**src/rtl/sram_controller.sv**
```systemverilog
// Bridges a 32-bit pipeline load/store port onto a 16-bit asynchronous SRAM,
// splitting each access into a low and a high half-word phase of WAIT_CYCLES each.
module sram_controller #(
    parameter int BIT_NUMBER  = 32,
    parameter int WAIT_CYCLES = 2
) (
    input  logic                  clk,
    input  logic                  rst,
    input  logic                  wr_en,
    input  logic                  rd_en,
    input  logic [BIT_NUMBER-1:0] address,
    input  logic [BIT_NUMBER-1:0] write_data,
    output logic [BIT_NUMBER-1:0] read_data,
    output logic                  ready,
    output logic [17:0]           sram_addr,
    input  logic [15:0]           sram_dq_in,
    output logic [15:0]           sram_dq_out,
    output logic                  sram_dq_oe,
    output logic                  sram_we_n
);

    typedef enum logic [1:0] {IDLE, ACC_LO, ACC_HI, DONE} state_t;

    localparam int            CW   = (WAIT_CYCLES > 1) ? $clog2(WAIT_CYCLES) : 1;
    localparam logic [CW-1:0] LAST = CW'(WAIT_CYCLES - 1);

    state_t                  state_q, state_d;
    logic [CW-1:0]           cnt_q, cnt_d;
    logic [BIT_NUMBER-1:0]   read_data_q, read_data_d;
    logic [17:0]             sram_addr_q, sram_addr_d;
    logic [15:0]             sram_dq_out_q, sram_dq_out_d;
    logic                    sram_dq_oe_q, sram_dq_oe_d;
    logic                    sram_we_n_q, sram_we_n_d;

    logic [BIT_NUMBER-1:0]   offs;
    logic                    req, is_rd, phase_end;
    logic                    unused_offs;

    // Data memory is mapped at byte 1024 of the pipeline address space.
    assign offs        = address - BIT_NUMBER'(1024);
    assign unused_offs = ^{offs[BIT_NUMBER-1:19], offs[1:0]};
    assign req         = rd_en | wr_en;
    assign is_rd       = rd_en & ~wr_en;
    assign phase_end   = (cnt_q == LAST);

    assign ready = (state_q == DONE) || (state_q == IDLE && !req);

    always_comb begin
        state_d = state_q;
        cnt_d   = cnt_q;
        case (state_q)
            IDLE: begin
                if (req) begin
                    state_d = ACC_LO;
                    cnt_d   = '0;
                end
            end
            ACC_LO: begin
                if (phase_end) begin
                    state_d = ACC_HI;
                    cnt_d   = '0;
                end else begin
                    cnt_d = cnt_q + CW'(1);
                end
            end
            ACC_HI: begin
                if (phase_end) begin
                    state_d = DONE;
                    cnt_d   = '0;
                end else begin
                    cnt_d = cnt_q + CW'(1);
                end
            end
            default: begin
                state_d = IDLE;
                cnt_d   = '0;
            end
        endcase
    end

    // SRAM pins are registered from the next state so they line up with the phase.
    always_comb begin
        sram_addr_d   = 18'd0;
        sram_dq_out_d = 16'd0;
        sram_dq_oe_d  = 1'b0;
        sram_we_n_d   = 1'b1;
        if (state_d == ACC_LO || state_d == ACC_HI) begin
            sram_addr_d = {offs[18:2], (state_d == ACC_HI)};
            if (wr_en) begin
                sram_we_n_d   = 1'b0;
                sram_dq_oe_d  = 1'b1;
                sram_dq_out_d = (state_d == ACC_HI) ? write_data[16 +: 16] : write_data[15:0];
            end
        end
    end

    always_comb begin
        read_data_d = read_data_q;
        if (is_rd && phase_end) begin
            if (state_q == ACC_LO) begin
                read_data_d[15:0] = sram_dq_in;
            end else if (state_q == ACC_HI) begin
                read_data_d[16 +: 16] = sram_dq_in;
            end
        end
    end

    always_ff @(posedge clk or negedge rst) begin
        if (!rst) begin
            state_q       <= IDLE;
            cnt_q         <= '0;
            read_data_q   <= '0;
            sram_addr_q   <= 18'd0;
            sram_dq_out_q <= 16'd0;
            sram_dq_oe_q  <= 1'b0;
            sram_we_n_q   <= 1'b1;
        end else begin
            state_q       <= state_d;
            cnt_q         <= cnt_d;
            read_data_q   <= read_data_d;
            sram_addr_q   <= sram_addr_d;
            sram_dq_out_q <= sram_dq_out_d;
            sram_dq_oe_q  <= sram_dq_oe_d;
            sram_we_n_q   <= sram_we_n_d;
        end
    end

    assign read_data   = read_data_q;
    assign sram_addr   = sram_addr_q;
    assign sram_dq_out = sram_dq_out_q;
    assign sram_dq_oe  = sram_dq_oe_q;
    assign sram_we_n   = sram_we_n_q;

endmodule

```
**config.mk**
```make
export PLATFORM = asap7
export DESIGN_NAME = sram_controller
export DESIGN_NICKNAME = d
export VERILOG_FILES = /design/src/rtl/sram_controller.sv
export SDC_FILE = /design/constraint.sdc
export NUM_CORES = 1
export LEC_CHECK = 0
export ABC_AREA = 0
export BUFFER_PORTS_ARGS = -buffer_cell BUFx4_ASAP7_75t_R
export CAP_MARGIN = 20
export CORE_MARGIN = 2
export CORE_UTILIZATION = 51
export CORNER = TC
export CTS_BUF_LIST = BUFx2_ASAP7_75t_R BUFx4_ASAP7_75t_R BUFx8_ASAP7_75t_R
export DETAILED_ROUTE_END_ITERATION = 10
export MAX_ROUTING_LAYER = M5
export PLACE_DENSITY = 0.82
export RECOVER_POWER = 25
export REMOVE_ABC_BUFFERS = 1
export SLEW_MARGIN = 40
export SYNTH_ARGS = -nofsm -noshare
export SYNTH_HDL_FRONTEND = slang
export SYNTH_SLANG_ARGS = --single-unit
```
**constraint.sdc**
```tcl
# times in ps, capacitances in fF
create_clock -name clk -period 290 [get_ports clk]
set_clock_uncertainty 15 [all_clocks]
set_input_delay 29 -clock clk [delete_from_list [all_inputs] [get_ports clk]]
set_output_delay 29 -clock clk [all_outputs]
set_load 1 [all_outputs]
```
Word level (Yosys, flattened, before mapping)
Cells that the tools add are included.

storage, ports and cells
  output and inout bits = 69
  register bits = 71
  input port bits = 84
  word-level logic and storage cells = 44

cells by class
  bitwise logic cells = 4
  reductions and logical operators = 9
  equality and inequality tests = 6
  multiplexer cells = 15
  add/sub/neg operators = 2

operator list
  kind                      number
  $mux W16                  3
  $sub A19 B11 Y19 const B  1
  $mux W18                  1
  $eq A2 B2 Y1 const B      3
  $mux W1                   6
  $mux W2                   3
  $pmux W2 S3               1
  $eq A2 B1 Y1 const B      2
  $reduce_and A3 Y1         1
  $logic_and A1 B1 Y1       2
  $logic_not A2 Y1          1
  $logic_or A1 B1 Y1        2
  $ne A2 B2 Y1 const B      1
  $not A1 Y1                2
  $pmux W1 S2               1
  $reduce_and A2 Y1         1
  $reduce_or A2 Y1          1
  $add A1 B1 Y1 const B     1
  $and A1 B1 Y1             1
  $logic_not A1 Y1          1
  $or A1 B1 Y1              1

Logic depth before layout (Yosys ltp)
Gate-level depths: netlist of the first run.

  depth after elaboration = 7
  gate-level depth with buffers = 7
  gate-level depth less buffers = 4

Worst setup path before layout of the first run
No wires, ideal clock.

  path kind = register to register
  from = register state_q[1]
  to = register read_data_q[10], in the netlist read_data[10]
  library setup time = 18.8 ps
  clock period less this slack = 262.3 ps
  arrival = 228.5 ps
  data required time = 256.2 ps
  stages on the path, launching flop included = 7
  buffers on the path = 2
  slack = 27.7 ps
  path through = DFFASRHQNx1 > INVx2 > OR5x1 > BUFx3 > BUFx6f > NAND2x1 > OA21x2

between the ends
  longest elaborated chain between the ends = 2

ends and longest elaborated chain
  item                         line  source
  start, declared              27    state_t state_q, state_d;
  start signal, assigned       118   state_q <= state_d;
  $eq A2 B1 Y1                 100   if (state_q == ACC_LO) begin
  $reduce_and A2 Y1 (no line)  --
  end signal, assigned         120   read_data_q <= read_data_d;
  end, declared                29    logic [BIT_NUMBER-1:0] read_data_q, read_data_d;

Every way passes these cells.
A chain may end at the register's enable or synchronous reset.

Final worst setup path of the first run
  from = register state_q[0]
  to = register sram_dq_out_q[4], in the netlist sram_dq_out[4]

between the ends
  longest elaborated chain between the ends = 6
  elaborated cells between the ends (all ways) = 13
  those cells by class = eq/ne (4); mux (7); reduce/logical (2)

ends and longest elaborated chain
  item                                  line    source
  $eq A2 B2 Y1 (tied with other cells)  51      case (state_q)
  $pmux W2 S3 *                         51
  $eq A2 B2 Y1                          87, 92
  $mux W16                              92      sram_dq_out_d = (state_d == ACC_HI) ? write_data[16 +: 16] : write_data[15:0];
  $mux W16                              89      if (wr_en) begin
  $mux W16 *                            87      if (state_d == ACC_LO || state_d == ACC_HI) begin
  via sram_dq_out_d[4]                  31      logic [15:0] sram_dq_out_q, sram_dq_out_d;
  end signal, assigned                  122     sram_dq_out_q <= sram_dq_out_d;
  end, declared                         31

Mark *: on every way through the listed nets, which the timed path passes. The rest lies on a longest branch.

==> results of run 1 <==
metal layers:
layer | GRT usage (%) | part of all wire, % | vias up
M1 | - | - | 1583
M6 | - | 0 | 0
M4 | 4.59 | 13 | 80
M3 | 17.4 | 50 | 293
M5 | 3.77 | 6.3 | 0
M2 | 14.3 | 30 | 2176
M7 | - | 0 | -
registers in the layout, summed over array words and instances (netlist names):
name and cells:
read_data 32, sram_addr 18, sram_dq_out 16, state_q 2, cnt_q 1, sram_dq_oe 1, sram_we_n 1
power by group:
part	leakage, µW	total [µW]	internal, µW	switching [µW]
combinational	0.0457	673	413	260
sequential	0.0126	491	429	62.5
clock	0.00136	157	53.4	103
total	0.0596	1320	895	425
worst register-to-register path: cells and delay by family, from the launching register on:
| kind | cells | stage delay [ps] |
|---|---|---|
| flip-flops | 1 | 78 |
| AO/OA/AOI/OAI | 2 | 54 |
| AND/OR/NAND/NOR | 1 | 35 |
| buffers and inverters | 3 | 87 |
final cells by class:
type	count	area [µm²]	area share, %
well taps	70	2.04	2.69
repair buffers	261	23.3	30.6
flip-flops and latches	71	26.9	35.5
clock inverters	5	0.394	0.519
tie cells	71	3.11	4.09
clock buffers	11	0.904	1.19
inverters	75	3.34	4.40
multi-input cells	163	16.0	21.0
logic make-up (layout without fill, tap and decap cells):
logic type	count (synthesis)	count (layout)	share of synthesized area, %
XOR/XNOR	4	4	1.37
AO/OA/AOI/OAI	77	77	16.5
AND/OR/NAND/NOR	82	82	15.4
flip-flops	71	71	56.2
other	1	71	0.0913
buffers and inverters	91	352	10.4
final timing paths:
path	end	start	slack, ps	depth (start not counted)
worst max register to register	sram_dq_out[4]	state_q[0]	5	6
min in group clk	sram_dq_out[5]	write_data[21]	6	4
worst max-delay path	sram_dq_out[4]	state_q[0]	5	6
worst min register to register	read_data[20]	read_data[20]	53	2
max in group asynchronous	sram_dq_out[3]	rst	138	5
worst min-delay path	sram_we_n	rst	3	5
stage by stage:
step / hold slack [ps] / setup WS (ps) / TNS, ps
6_report: 3.16 / 5.02 / 0
5_1_grt: 0.265 / 0.147 / 0
4_1_cts: 0.0464 / 9.26 / 0
3_5_place_dp: 45.5 / 34.4 / 0
3_3_place_gp: 44.8 / 36.1 / 0
2_1_floorplan: -12.7 / -45.4 / -1408
layout by cell type, fill, tap and decap left out:
master                   synthesis  final
INVx2_ASAP7_75t_R                1      1
BUFx3_ASAP7_75t_R                8      6
BUFx6f_ASAP7_75t_R               5      2
AOI21x1_ASAP7_75t_R              4      4
TIEHIx1_ASAP7_75t_R              1     71
AO21x1_ASAP7_75t_R               3      3
XOR2x2_ASAP7_75t_R               1      1
OR3x1_ASAP7_75t_R                4      4
AND3x1_ASAP7_75t_R              18     18
AND2x2_ASAP7_75t_R              14     14
DFFASRHQNx1_ASAP7_75t_R         71     71
NAND2x1_ASAP7_75t_R             35     35
OR2x2_ASAP7_75t_R                2      2
OA21x2_ASAP7_75t_R              67     67
INVx1_ASAP7_75t_R               73     73
AND2x4_ASAP7_75t_R               1      1
BUFx8_ASAP7_75t_R                0      1
BUFx4_ASAP7_75t_R                0    137
OR4x2_ASAP7_75t_R                2      2
BUFx2_ASAP7_75t_R                3    126
INVx4_ASAP7_75t_R                1      3
OR4x1_ASAP7_75t_R                1      1
NOR2x1_ASAP7_75t_R               2      2
OAI21x1_ASAP7_75t_R              2      2
XNOR2x2_ASAP7_75t_R              2      2
XNOR2x1_ASAP7_75t_R              1      1
INVx3_ASAP7_75t_R                0      3
OR5x1_ASAP7_75t_R                3      3
OA211x2_ASAP7_75t_R              1      1
what timing repair did:
item                       CTS  global route
hold endpoints to repair   124             8
setup buffers                0             0
hold buffers               106             9
setup endpoints to repair    0             0
==> impl_metrics.prom, run 1 <==
# TYPE chip_impl_metric gauge
chip_impl_info{name="outcome",value="finished clean"} 1
chip_impl_metric{name="path_max_fanout",unit=""} 16
chip_impl_metric{name="dp.cells",unit=""} 596
chip_impl_info{name="yosysTopAreaCell",value="DFFASRHQNx1_ASAP7_75t_R"} 1
chip_impl_metric{name="finalPower",unit="µW"} 1320
chip_impl_metric{name="clock_transition_at_path_regs",unit="ps"} 39
chip_impl_metric{name="cp_data_arrival_time",unit="ps"} 317
chip_impl_metric{name="global_route.overflow_total",unit=""} 0
chip_impl_metric{name="netlist_instances",unit=""} 326
chip_impl_info{name="cpLargestDelayFamily",value="buffers and inverters"} 1
chip_impl_metric{name="route.m3.wl",unit="µm"} 655
chip_impl_metric{name="postRouteWirelength",unit="µm"} 1300
chip_impl_metric{name="filler_cell_count",unit=""} 380
chip_impl_info{name="cp-start-kind",value="flip-flop"} 1
chip_impl_metric{name="cp_data_required_time",unit="ps"} 322
chip_impl_metric{name="post_synth_instance_area",unit="µm²"} 47.9
chip_impl_metric{name="setup_viol",unit=""} 0
chip_impl_metric{name="unique_masters_post_synth",unit=""} 26
chip_impl_info{name="dominantRegCellSynth",value="DFFASRHQNx1_ASAP7_75t_R"} 1
chip_impl_metric{name="synth-async-reset-ratio",unit="%"} 100
chip_impl_metric{name="drive_above_1_share",unit="%"} 56.2
chip_impl_metric{name="grt_start_max_net_pins",unit=""} 57
chip_impl_metric{name="floorplan.core_area",unit="µm²"} 90.8
chip_impl_metric{name="m4_wirelength",unit="µm"} 169
chip_impl_metric{name="final_util",unit="%"} 83.6
chip_impl_metric{name="initial_core_util",unit="%"} 52.7
chip_impl_metric{name="synthToLayoutAreaGrowth",unit="%"} 58.5
chip_impl_info{name="class_of_the_tightest_hold_or_removal_check",value="input port to async pin"} 1
chip_impl_metric{name="place.port_buffers",unit=""} 137
chip_impl_metric{name="placedInstanceArea",unit="µm²"} 66.3
chip_impl_metric{name="antennaDiodeCount",unit=""} 0
chip_impl_metric{name="cts.sink_count",unit=""} 71
chip_impl_metric{name="clock_buffer_count_from_cts",unit=""} 9
chip_impl_metric{name="layout.nets",unit=""} 736
chip_impl_metric{name="avgViaCountPerCell",unit=""} 5.68
chip_impl_metric{name="p_leak",unit="µW"} 0.0596
chip_impl_info{name="ctsRootBufferMaster",value="BUFx2_ASAP7_75t_R"} 1
chip_impl_metric{name="yosys.area.top_type_share",unit="%"} 56.2
chip_impl_metric{name="first_global_vias",unit=""} 4078
chip_impl_metric{name="maxCapViolations",unit=""} 0
chip_impl_metric{name="stdcell_count",unit=""} 727
chip_impl_metric{name="drt.antenna.violating_nets",unit=""} 0
chip_impl_metric{name="clk-insertion-delay-late",unit="ps"} 62
chip_impl_metric{name="groute.usage.overall",unit="%"} 10.7
chip_impl_metric{name="fin_crit_sh",unit="%"} 98.3
chip_impl_info{name="synth.area.top_cells",value="DFFASRHQNx1_ASAP7_75t_R (56%), OA21x2_ASAP7_75t_R (14%), INVx1_ASAP7_75t_R (6.7%)"} 1
chip_impl_metric{name="vertical_die_dimension",unit="µm"} 13.7
chip_impl_metric{name="cts.htree.levels",unit=""} 3
chip_impl_metric{name="max_slew.worst_pin.slew",unit="ps"} 247
chip_impl_metric{name="m2Wirelength",unit="µm"} 393
chip_impl_metric{name="average_cell_area_after_synthesis",unit="µm²"} 0.147
chip_impl_info{name="critical-path-slowest-cell",value="DFFASRHQNx1_ASAP7_75t_R"} 1
chip_impl_info{name="cts_tree",value="done"} 1
chip_impl_info{name="worstSetupEndpointType",value="flip-flop"} 1
chip_impl_metric{name="detailed_route_wire_length_per_cell",unit="µm"} 1.79
chip_impl_metric{name="die_width",unit="µm"} 13.7
chip_impl_metric{name="final_max_slew_viol_count",unit=""} 0
chip_impl_info{name="synth_common_cells",value="INVx1_ASAP7_75t_R (73), DFFASRHQNx1_ASAP7_75t_R (71), OA21x2_ASAP7_75t_R (67)"} 1
chip_impl_metric{name="dp.final_hpwl",unit="µm"} 887
chip_impl_metric{name="ys_ff_latch",unit=""} 71
chip_impl_metric{name="clk_path_buf_depth",unit=""} 2
chip_impl_metric{name="power.ir.vdd_worst",unit="mV"} 6.75
chip_impl_metric{name="fmax",unit="GHz"} 3.51
chip_impl_metric{name="ys_seq_area_share",unit="%"} 56.2
chip_impl_metric{name="timing.final.crit_period",unit="ps"} 285
chip_impl_metric{name="placementRows",unit=""} 35
chip_impl_metric{name="final-hold-violation-count",unit=""} 0
chip_impl_info{name="path_class",value="flip-flop to flip-flop"} 1
chip_impl_metric{name="vias",unit=""} 4132
chip_impl_info{name="most_instantiated_library_cell_after_synthesis",value="INVx1_ASAP7_75t_R"} 1
chip_impl_info{name="grt_setup_unrepaired",value="no"} 1
chip_impl_metric{name="critPathBufInv",unit=""} 3
chip_impl_metric{name="place_congestion",unit=""} 0.569
chip_impl_metric{name="first_pass_grt_wire_length",unit="µm"} 2000
chip_impl_info{name="sequence_of_cells_on_the_critical_path",value="BUFx3 > AND3x1 > BUFx3 > OA21x2 > OA21x2 > BUFx2"} 1
chip_impl_metric{name="drt_first_pass_iters",unit=""} 4
chip_impl_metric{name="drt_drc_violations_left",unit=""} 0
chip_impl_metric{name="critical-path-max-stage-delay",unit="ps"} 78
chip_impl_metric{name="max-slew-margin-rel",unit="%"} 22.7
chip_impl_metric{name="initialDrtViolationCount",unit=""} 71
chip_impl_metric{name="num_io_pins",unit=""} 153
chip_impl_metric{name="synth-warning-count",unit=""} 1
chip_impl_metric{name="die-area",unit="µm²"} 187
chip_impl_metric{name="post_cts.resized_instances",unit=""} 0
chip_impl_metric{name="power.density",unit="nW/µm²"} 17400
chip_impl_metric{name="layout.cell_area.non_filler",unit="µm²"} 75.9
Power figures use the tool's default switching activity.
==> run 2: changes to the inputs <==
--- a/config.mk
+++ b/config.mk
@@ -17,6 +17,7 @@
 export PLACE_DENSITY = 0.82
 export RECOVER_POWER = 25
 export REMOVE_ABC_BUFFERS = 1
+export SETUP_SLACK_MARGIN = 50.0
 export SLEW_MARGIN = 40
 export SYNTH_ARGS = -nofsm -noshare
 export SYNTH_HDL_FRONTEND = slang
==> impl_metrics.prom, run 2 (synthesis gave the netlist of run 1 again) <==
# TYPE chip_impl_metric gauge
chip_impl_metric{name="power.density",unit="nW/µm²"} 17700
chip_impl_metric{name="initial_core_util",unit="%"} 52.7
chip_impl_metric{name="setup_slack_of_the_most_critical_reg_to_reg_path",unit="ps"} 19
chip_impl_metric{name="p_leak",unit="µW"} 0.0659
chip_impl_metric{name="critical-path-max-stage-delay",unit="ps"} 69
chip_impl_info{name="ctsRootBufferMaster",value="BUFx2_ASAP7_75t_R"} 1
chip_impl_metric{name="first_pass_grt_wire_length",unit="µm"} 2140
chip_impl_info{name="endpoint",value="read_data[11]"} 1
chip_impl_metric{name="critPathBufInv",unit=""} 3
chip_impl_metric{name="largest_reg_flops",unit=""} 32
chip_impl_metric{name="die_width",unit="µm"} 13.7
chip_impl_metric{name="post-place-ws",unit="ps"} 34.4
chip_impl_metric{name="m2Wirelength",unit="µm"} 434
chip_impl_info{name="path_class",value="flip-flop to flip-flop"} 1
chip_impl_metric{name="timing.final.crit_period",unit="ps"} 271
chip_impl_metric{name="max_slew.worst_pin.slew",unit="ps"} 252
chip_impl_metric{name="postRouteWirelength",unit="µm"} 1560
chip_impl_info{name="cpLargestDelayFamily",value="buffers and inverters"} 1
chip_impl_metric{name="layout.nets",unit=""} 753
chip_impl_metric{name="route.m3.wl",unit="µm"} 838
chip_impl_metric{name="synthToLayoutAreaGrowth",unit="%"} 66.6
chip_impl_metric{name="initialDrtViolationCount",unit=""} 100
chip_impl_info{name="cp-start-kind",value="flip-flop"} 1
chip_impl_metric{name="worstSetupPathDepth",unit=""} 6
chip_impl_metric{name="cts.htree.levels",unit=""} 3
chip_impl_info{name="most-common-layout-cells",value="BUFx4_ASAP7_75t_R (138), BUFx2_ASAP7_75t_R (125), INVx1_ASAP7_75t_R (73), DFFASRHQNx1_ASAP7_75t_R (71), TIEHIx1_ASAP7_75t_R (71)"} 1
chip_impl_info{name="critical_path.reg2reg.startpoint",value="state_q[1]"} 1
chip_impl_metric{name="clock_buffer_count_from_cts",unit=""} 9
chip_impl_metric{name="vias",unit=""} 4464
chip_impl_metric{name="fmax",unit="GHz"} 3.69
chip_impl_metric{name="layout.cell_area.non_filler",unit="µm²"} 79.8
chip_impl_metric{name="timing.final.ws_setup",unit="ps"} 18.7
chip_impl_metric{name="place_congestion",unit=""} 0.569
chip_impl_metric{name="power.ir.vdd_worst",unit="mV"} 6.62
chip_impl_metric{name="num_io_pins",unit=""} 153
chip_impl_metric{name="cts.sink_count",unit=""} 71
chip_impl_info{name="grt_setup_unrepaired",value="yes"} 1
chip_impl_metric{name="detailed_route_wire_length_per_cell",unit="µm"} 2.10
chip_impl_info{name="critical_path.startpoint",value="state_q[1]"} 1
chip_impl_metric{name="drive_above_1_share",unit="%"} 60.7
chip_impl_metric{name="first_global_vias",unit=""} 4206
chip_impl_info{name="sequence_of_cells_on_the_critical_path",value="BUFx3 > INVx4 > OR5x1 > BUFx10 > NAND2x2 > OA21x2"} 1
chip_impl_metric{name="drt_drc_violations_left",unit=""} 0
chip_impl_metric{name="clock_transition_at_path_regs",unit="ps"} 38
chip_impl_metric{name="max-slew-margin-rel",unit="%"} 21.2
chip_impl_metric{name="place.port_buffers",unit=""} 137
chip_impl_metric{name="antennaDiodeCount",unit=""} 0
chip_impl_info{name="final_common_cell",value="BUFx4_ASAP7_75t_R"} 1
chip_impl_metric{name="avgViaCountPerCell",unit=""} 6.00
chip_impl_metric{name="cp_data_required_time",unit="ps"} 321
chip_impl_metric{name="die-area",unit="µm²"} 187
chip_impl_metric{name="fin_crit_sh",unit="%"} 93.6
chip_impl_metric{name="floorplan.core_area",unit="µm²"} 90.8
chip_impl_metric{name="cp_data_arrival_time",unit="ps"} 302
chip_impl_metric{name="final-hold-violation-count",unit=""} 0
chip_impl_metric{name="path_max_fanout",unit=""} 8
chip_impl_metric{name="dp.final_hpwl",unit="µm"} 887
chip_impl_metric{name="drt.antenna.violating_nets",unit=""} 0
chip_impl_metric{name="holdWs",unit="ps"} 3.39
chip_impl_info{name="critical-path-slowest-cell",value="DFFASRHQNx1_ASAP7_75t_R"} 1
chip_impl_metric{name="setup_viol",unit=""} 0
chip_impl_info{name="class_of_the_tightest_hold_or_removal_check",value="input port to async pin"} 1
chip_impl_info{name="cts_tree",value="done"} 1
chip_impl_metric{name="vertical_die_dimension",unit="µm"} 13.7
chip_impl_info{name="crit-reg2reg-capture",value="read_data[11]"} 1
chip_impl_info{name="outcome",value="finished clean"} 1
chip_impl_metric{name="grt_start_max_net_pins",unit=""} 57
chip_impl_metric{name="clk-insertion-delay-late",unit="ps"} 63
chip_impl_metric{name="placementRows",unit=""} 35
chip_impl_metric{name="maxCapViolations",unit=""} 0
chip_impl_metric{name="final_max_slew_viol_count",unit=""} 0
chip_impl_metric{name="groute.usage.overall",unit="%"} 11.6
chip_impl_metric{name="tns",unit="ps"} 0
chip_impl_metric{name="global_route.overflow_total",unit=""} 0
chip_impl_metric{name="drt_first_pass_iters",unit=""} 4
chip_impl_metric{name="m4_wirelength",unit="µm"} 203
chip_impl_metric{name="clk_path_buf_depth",unit=""} 2
chip_impl_metric{name="placedInstanceArea",unit="µm²"} 66.3
chip_impl_metric{name="worst-r2r-cell-count",unit=""} 6
chip_impl_info{name="worstSetupEndpointType",value="flip-flop"} 1
==> run 2: cell types whose count changed in the layout (fill, tap and decap cells not counted), sizes merged <==
cell,delta
BUF,+16
OR2,+1
==> run 2: tightest hold or removal path, cell delays in order <==
cell and delay (ps):
BUFx2_ASAP7_75t_R 13, BUFx2_ASAP7_75t_R 16, BUFx2_ASAP7_75t_R 16, BUFx4_ASAP7_75t_R 24, BUFx2_ASAP7_75t_R 20
==> run 2: what timing repair did <==
item	4_1_cts	5_1_grt
setup buffers	5	6
resized for setup	23	28
hold endpoints to repair	124	8
pin swaps	2	19
cloned	4	4
endpoints found under the setup margin	62	63
hold buffers	105	8
==> run 2: final cells by class <==
class | instances | area, µm²
Sequential cell | 71 | 26.9
Timing Repair Buffer | 277 | 25.3
Tie cell | 71 | 3.11
Inverter | 75 | 3.37
Tap cell | 70 | 2.04
Clock buffer | 11 | 0.904
Multi-Input combinational cell | 164 | 17.8
Fill cell | 316 | 11.0
Clock inverter | 5 | 0.394
==> run 2: through the flow <==
step | power [µW] | utilization (%) | cells
2_1_floorplan | 845 | - | 380
3_3_place_gp | 1110 | 72.9 | 596
3_5_place_dp | 1130 | 72.9 | 596
4_1_cts | 1340 | 84.9 | 726
5_1_grt | 1460 | 87.9 | 744
6_report | 1410 | 87.9 | 744
==> run 2: worst min path at each step <==
stage,start,to,slack [ps]
floorplan,rst,sram_we_n,-13
global placement,address[15],sram_addr[14],45
detailed placement,address[2],sram_addr[1],46
CTS,address[9],sram_addr[8],1
global route,write_data[28],sram_dq_out[12],-0.1
finish,rst,sram_we_n,3
==> run 2: routing by layer <==
layer | vias up | share of wire (%) | global-route usage, %
M7 | - | 0 | -
M6 | 0 | 0 | -
M5 | 0 | 5.3 | 3.65
M4 | 88 | 13 | 4.70
M3 | 405 | 54 | 19.2
M2 | 2352 | 28 | 16.0
M1 | 1619 | - | -
==> run 2: report_power, final <==
group / internal (µW) / switching [µW]
combinational: 459 / 287
sequential: 429 / 79.6
clock: 53.4 / 105
==> run 3: changes to the inputs <==
--- a/config.mk
+++ b/config.mk
@@ -14,7 +14,7 @@
 export CTS_BUF_LIST = BUFx2_ASAP7_75t_R BUFx4_ASAP7_75t_R BUFx8_ASAP7_75t_R
 export DETAILED_ROUTE_END_ITERATION = 10
 export MAX_ROUTING_LAYER = M5
-export PLACE_DENSITY = 0.82
+export PLACE_DENSITY = 0.94
 export RECOVER_POWER = 25
 export REMOVE_ABC_BUFFERS = 1
 export SETUP_SLACK_MARGIN = 50.0
==> impl_metrics.prom, run 3 (synthesis gave the netlist of run 1 again) <==
# TYPE chip_impl_metric gauge
chip_impl_info{name="outcome",value="finished clean"} 1
chip_impl_info{name="cp-start-kind",value="flip-flop"} 1
chip_impl_metric{name="power.ir.vdd_worst",unit="mV"} 6.26
chip_impl_metric{name="drive_above_1_share",unit="%"} 60.5
chip_impl_info{name="cpLargestDelayFamily",value="simple AND/OR/NAND/NOR gates"} 1
chip_impl_metric{name="antennaDiodeCount",unit=""} 0
chip_impl_metric{name="vias",unit=""} 4257
chip_impl_metric{name="first_pass_grt_wire_length",unit="µm"} 2220
chip_impl_metric{name="clock_transition_at_path_regs",unit="ps"} 35
chip_impl_metric{name="dp.final_hpwl",unit="µm"} 906
chip_impl_info{name="sequence_of_cells_on_the_critical_path",value="BUFx3 > INVx4 > OR5x1 > BUFx10 > NAND2x1 > OA21x2"} 1
chip_impl_metric{name="p_leak",unit="µW"} 0.0634
chip_impl_info{name="path_class",value="flip-flop to flip-flop"} 1
chip_impl_metric{name="cp_data_arrival_time",unit="ps"} 298
chip_impl_metric{name="first_global_vias",unit=""} 4246
chip_impl_metric{name="fmax",unit="GHz"} 3.77
chip_impl_info{name="final_common_cell",value="BUFx4_ASAP7_75t_R"} 1
chip_impl_metric{name="place.port_buffers",unit=""} 137
chip_impl_metric{name="groute.usage.overall",unit="%"} 11.9
chip_impl_metric{name="layout.nets",unit=""} 745
chip_impl_metric{name="avgViaCountPerCell",unit=""} 5.78
chip_impl_metric{name="cts.sink_count",unit=""} 71
chip_impl_metric{name="max-slew-margin-rel",unit="%"} 29.4
chip_impl_metric{name="clock_buffer_count_from_cts",unit=""} 9
chip_impl_info{name="class_of_the_tightest_hold_or_removal_check",value="input port to flip-flop"} 1
chip_impl_info{name="grt_setup_unrepaired",value="yes"} 1
chip_impl_metric{name="die_width",unit="µm"} 13.7
chip_impl_metric{name="clk_path_buf_depth",unit=""} 2
chip_impl_metric{name="tns",unit="ps"} 0
chip_impl_metric{name="cts.htree.levels",unit=""} 3
chip_impl_metric{name="max_slew.worst_pin.slew",unit="ps"} 226
chip_impl_metric{name="postRouteWirelength",unit="µm"} 1450
chip_impl_metric{name="synthToLayoutAreaGrowth",unit="%"} 63.8
chip_impl_metric{name="final-hold-violation-count",unit=""} 0
chip_impl_info{name="most-common-layout-cells",value="BUFx4_ASAP7_75t_R (138), BUFx2_ASAP7_75t_R (121), INVx1_ASAP7_75t_R (72), DFFASRHQNx1_ASAP7_75t_R (71), TIEHIx1_ASAP7_75t_R (71)"} 1
chip_impl_metric{name="maxCapViolations",unit=""} 0
chip_impl_metric{name="grt_start_max_net_pins",unit=""} 50
chip_impl_metric{name="detailed_route_wire_length_per_cell",unit="µm"} 1.97
chip_impl_metric{name="global_route.overflow_total",unit=""} 0
chip_impl_metric{name="critical-path-max-stage-delay",unit="ps"} 65
chip_impl_metric{name="place_congestion",unit=""} 0.567
chip_impl_metric{name="fin_crit_sh",unit="%"} 91.4
chip_impl_metric{name="critPathBufInv",unit=""} 3
chip_impl_metric{name="setup_viol",unit=""} 0
chip_impl_metric{name="largest_reg_flops",unit=""} 32
chip_impl_info{name="critical-path-slowest-cell",value="DFFASRHQNx1_ASAP7_75t_R"} 1
chip_impl_metric{name="drt.antenna.violating_nets",unit=""} 0
chip_impl_metric{name="drt_first_pass_iters",unit=""} 2
chip_impl_metric{name="final_max_slew_viol_count",unit=""} 0
chip_impl_metric{name="placementRows",unit=""} 35
chip_impl_metric{name="num_io_pins",unit=""} 153
chip_impl_metric{name="floorplan.core_area",unit="µm²"} 90.8
chip_impl_metric{name="initial_core_util",unit="%"} 52.7
chip_impl_info{name="ctsRootBufferMaster",value="BUFx2_ASAP7_75t_R"} 1
chip_impl_metric{name="drt_drc_violations_left",unit=""} 0
chip_impl_metric{name="holdWs",unit="ps"} 4.40
chip_impl_metric{name="cp_data_required_time",unit="ps"} 323
chip_impl_metric{name="die-area",unit="µm²"} 187
chip_impl_metric{name="power.density",unit="nW/µm²"} 17500
chip_impl_info{name="cts_tree",value="done"} 1
chip_impl_info{name="worstSetupEndpointType",value="flip-flop"} 1
chip_impl_metric{name="initialDrtViolationCount",unit=""} 89
chip_impl_metric{name="vertical_die_dimension",unit="µm"} 13.7
chip_impl_metric{name="path_max_fanout",unit=""} 8
chip_impl_metric{name="clk-insertion-delay-late",unit="ps"} 64
chip_impl_metric{name="timing.final.crit_period",unit="ps"} 265
chip_impl_metric{name="final_util",unit="%"} 86.4
-- run 3: changes by cell type in the layout (fill, tap and decap cells not counted), moves of 2 or more --
cell / delta
AND2x2_ASAP7_75t_R: +3
INVx4_ASAP7_75t_R: -2
BUFx2_ASAP7_75t_R: -4
AND2x4_ASAP7_75t_R: -3
BUFx6f_ASAP7_75t_R: -7
INVx2_ASAP7_75t_R: +3
BUFx3_ASAP7_75t_R: +2
-- run 3: cell type report --
| cell class | count | area, µm² |
|---|---|---|
| fill | 317 | 12.4 |
| inverter | 75 | 3.38 |
| tie | 71 | 3.11 |
| clock inverter | 6 | 0.437 |
| tap | 70 | 2.04 |
| multi-input combinational | 164 | 17.5 |
| timing repair buffer | 269 | 24.3 |
| sequential | 71 | 26.9 |
| clock buffer | 10 | 0.729 |
-- run 3: routing by layer --
metal / global-route usage, % / vias up / wire length [µm]
M6: - / 0 / 0
M2: 16.0 / 2228 / 407
M5: 4.26 / 0 / 96
M4: 4.10 / 90 / 170
M3: 20.1 / 337 / 779
M1: - / 1602 / -
M7: - / - / 0
-- run 3: worst min-delay path, delay by kind of cell --
family                 cells  cell delay [ps]
buffers and inverters      2               38
AND/OR/NAND/NOR            1               14
AO/OA/AOI/OAI              1               22
-- run 3: what timing repair did --
action                                 4_1_cts  5_1_grt
hold buffers                               106        3
endpoints found under the hold margin      117        3
gates cloned                                 5        1
pin swaps                                    2        3
setup buffers                                7        1
setup endpoints to repair                   64       66
gates resized for setup                     16       20
-- run 3: path summary, 6_finish.rpt --
| check | slack [ps] | cells after the start | endpoint | from |
|---|---|---|---|---|
| max in group asynchronous | 148 | 5 | sram_addr[5] | rst |
| setup reg to reg | 25 | 6 | read_data[5] | state_q[1] |
| hold / removal | 4 | 4 | sram_dq_out[4] | write_data[4] |
| setup / recovery | 25 | 6 | read_data[5] | state_q[1] |
| min in group asynchronous | 5 | 5 | sram_we_n | rst |
| hold reg to reg | 54 | 2 | read_data[13] | read_data[13] |
-- run 3: where the power goes --
part / internal [µW] / total [µW] / leakage (µW) / switching, µW
Sequential: 429 / 511 / 0.0126 / 82.0
Clock: 42.6 / 147 / 0.00114 / 104
Combinational: 443 / 713 / 0.0497 / 270
-- run 3: metrics by stage --
step / setup WS, ps / power, µW / std cells / instance area (µm²)
after floorplan: -45.4 / 845 / 380 / 49.3
after CTS: 27.6 / 1330 / 731 / 77.1
after detailed placement: 17.4 / 1130 / 597 / 66.4
final: 24.9 / 1370 / 736 / 78.5
after global placement: 25.6 / 1110 / 597 / 66.4
after global routing: 19.4 / 1420 / 736 / 78.5
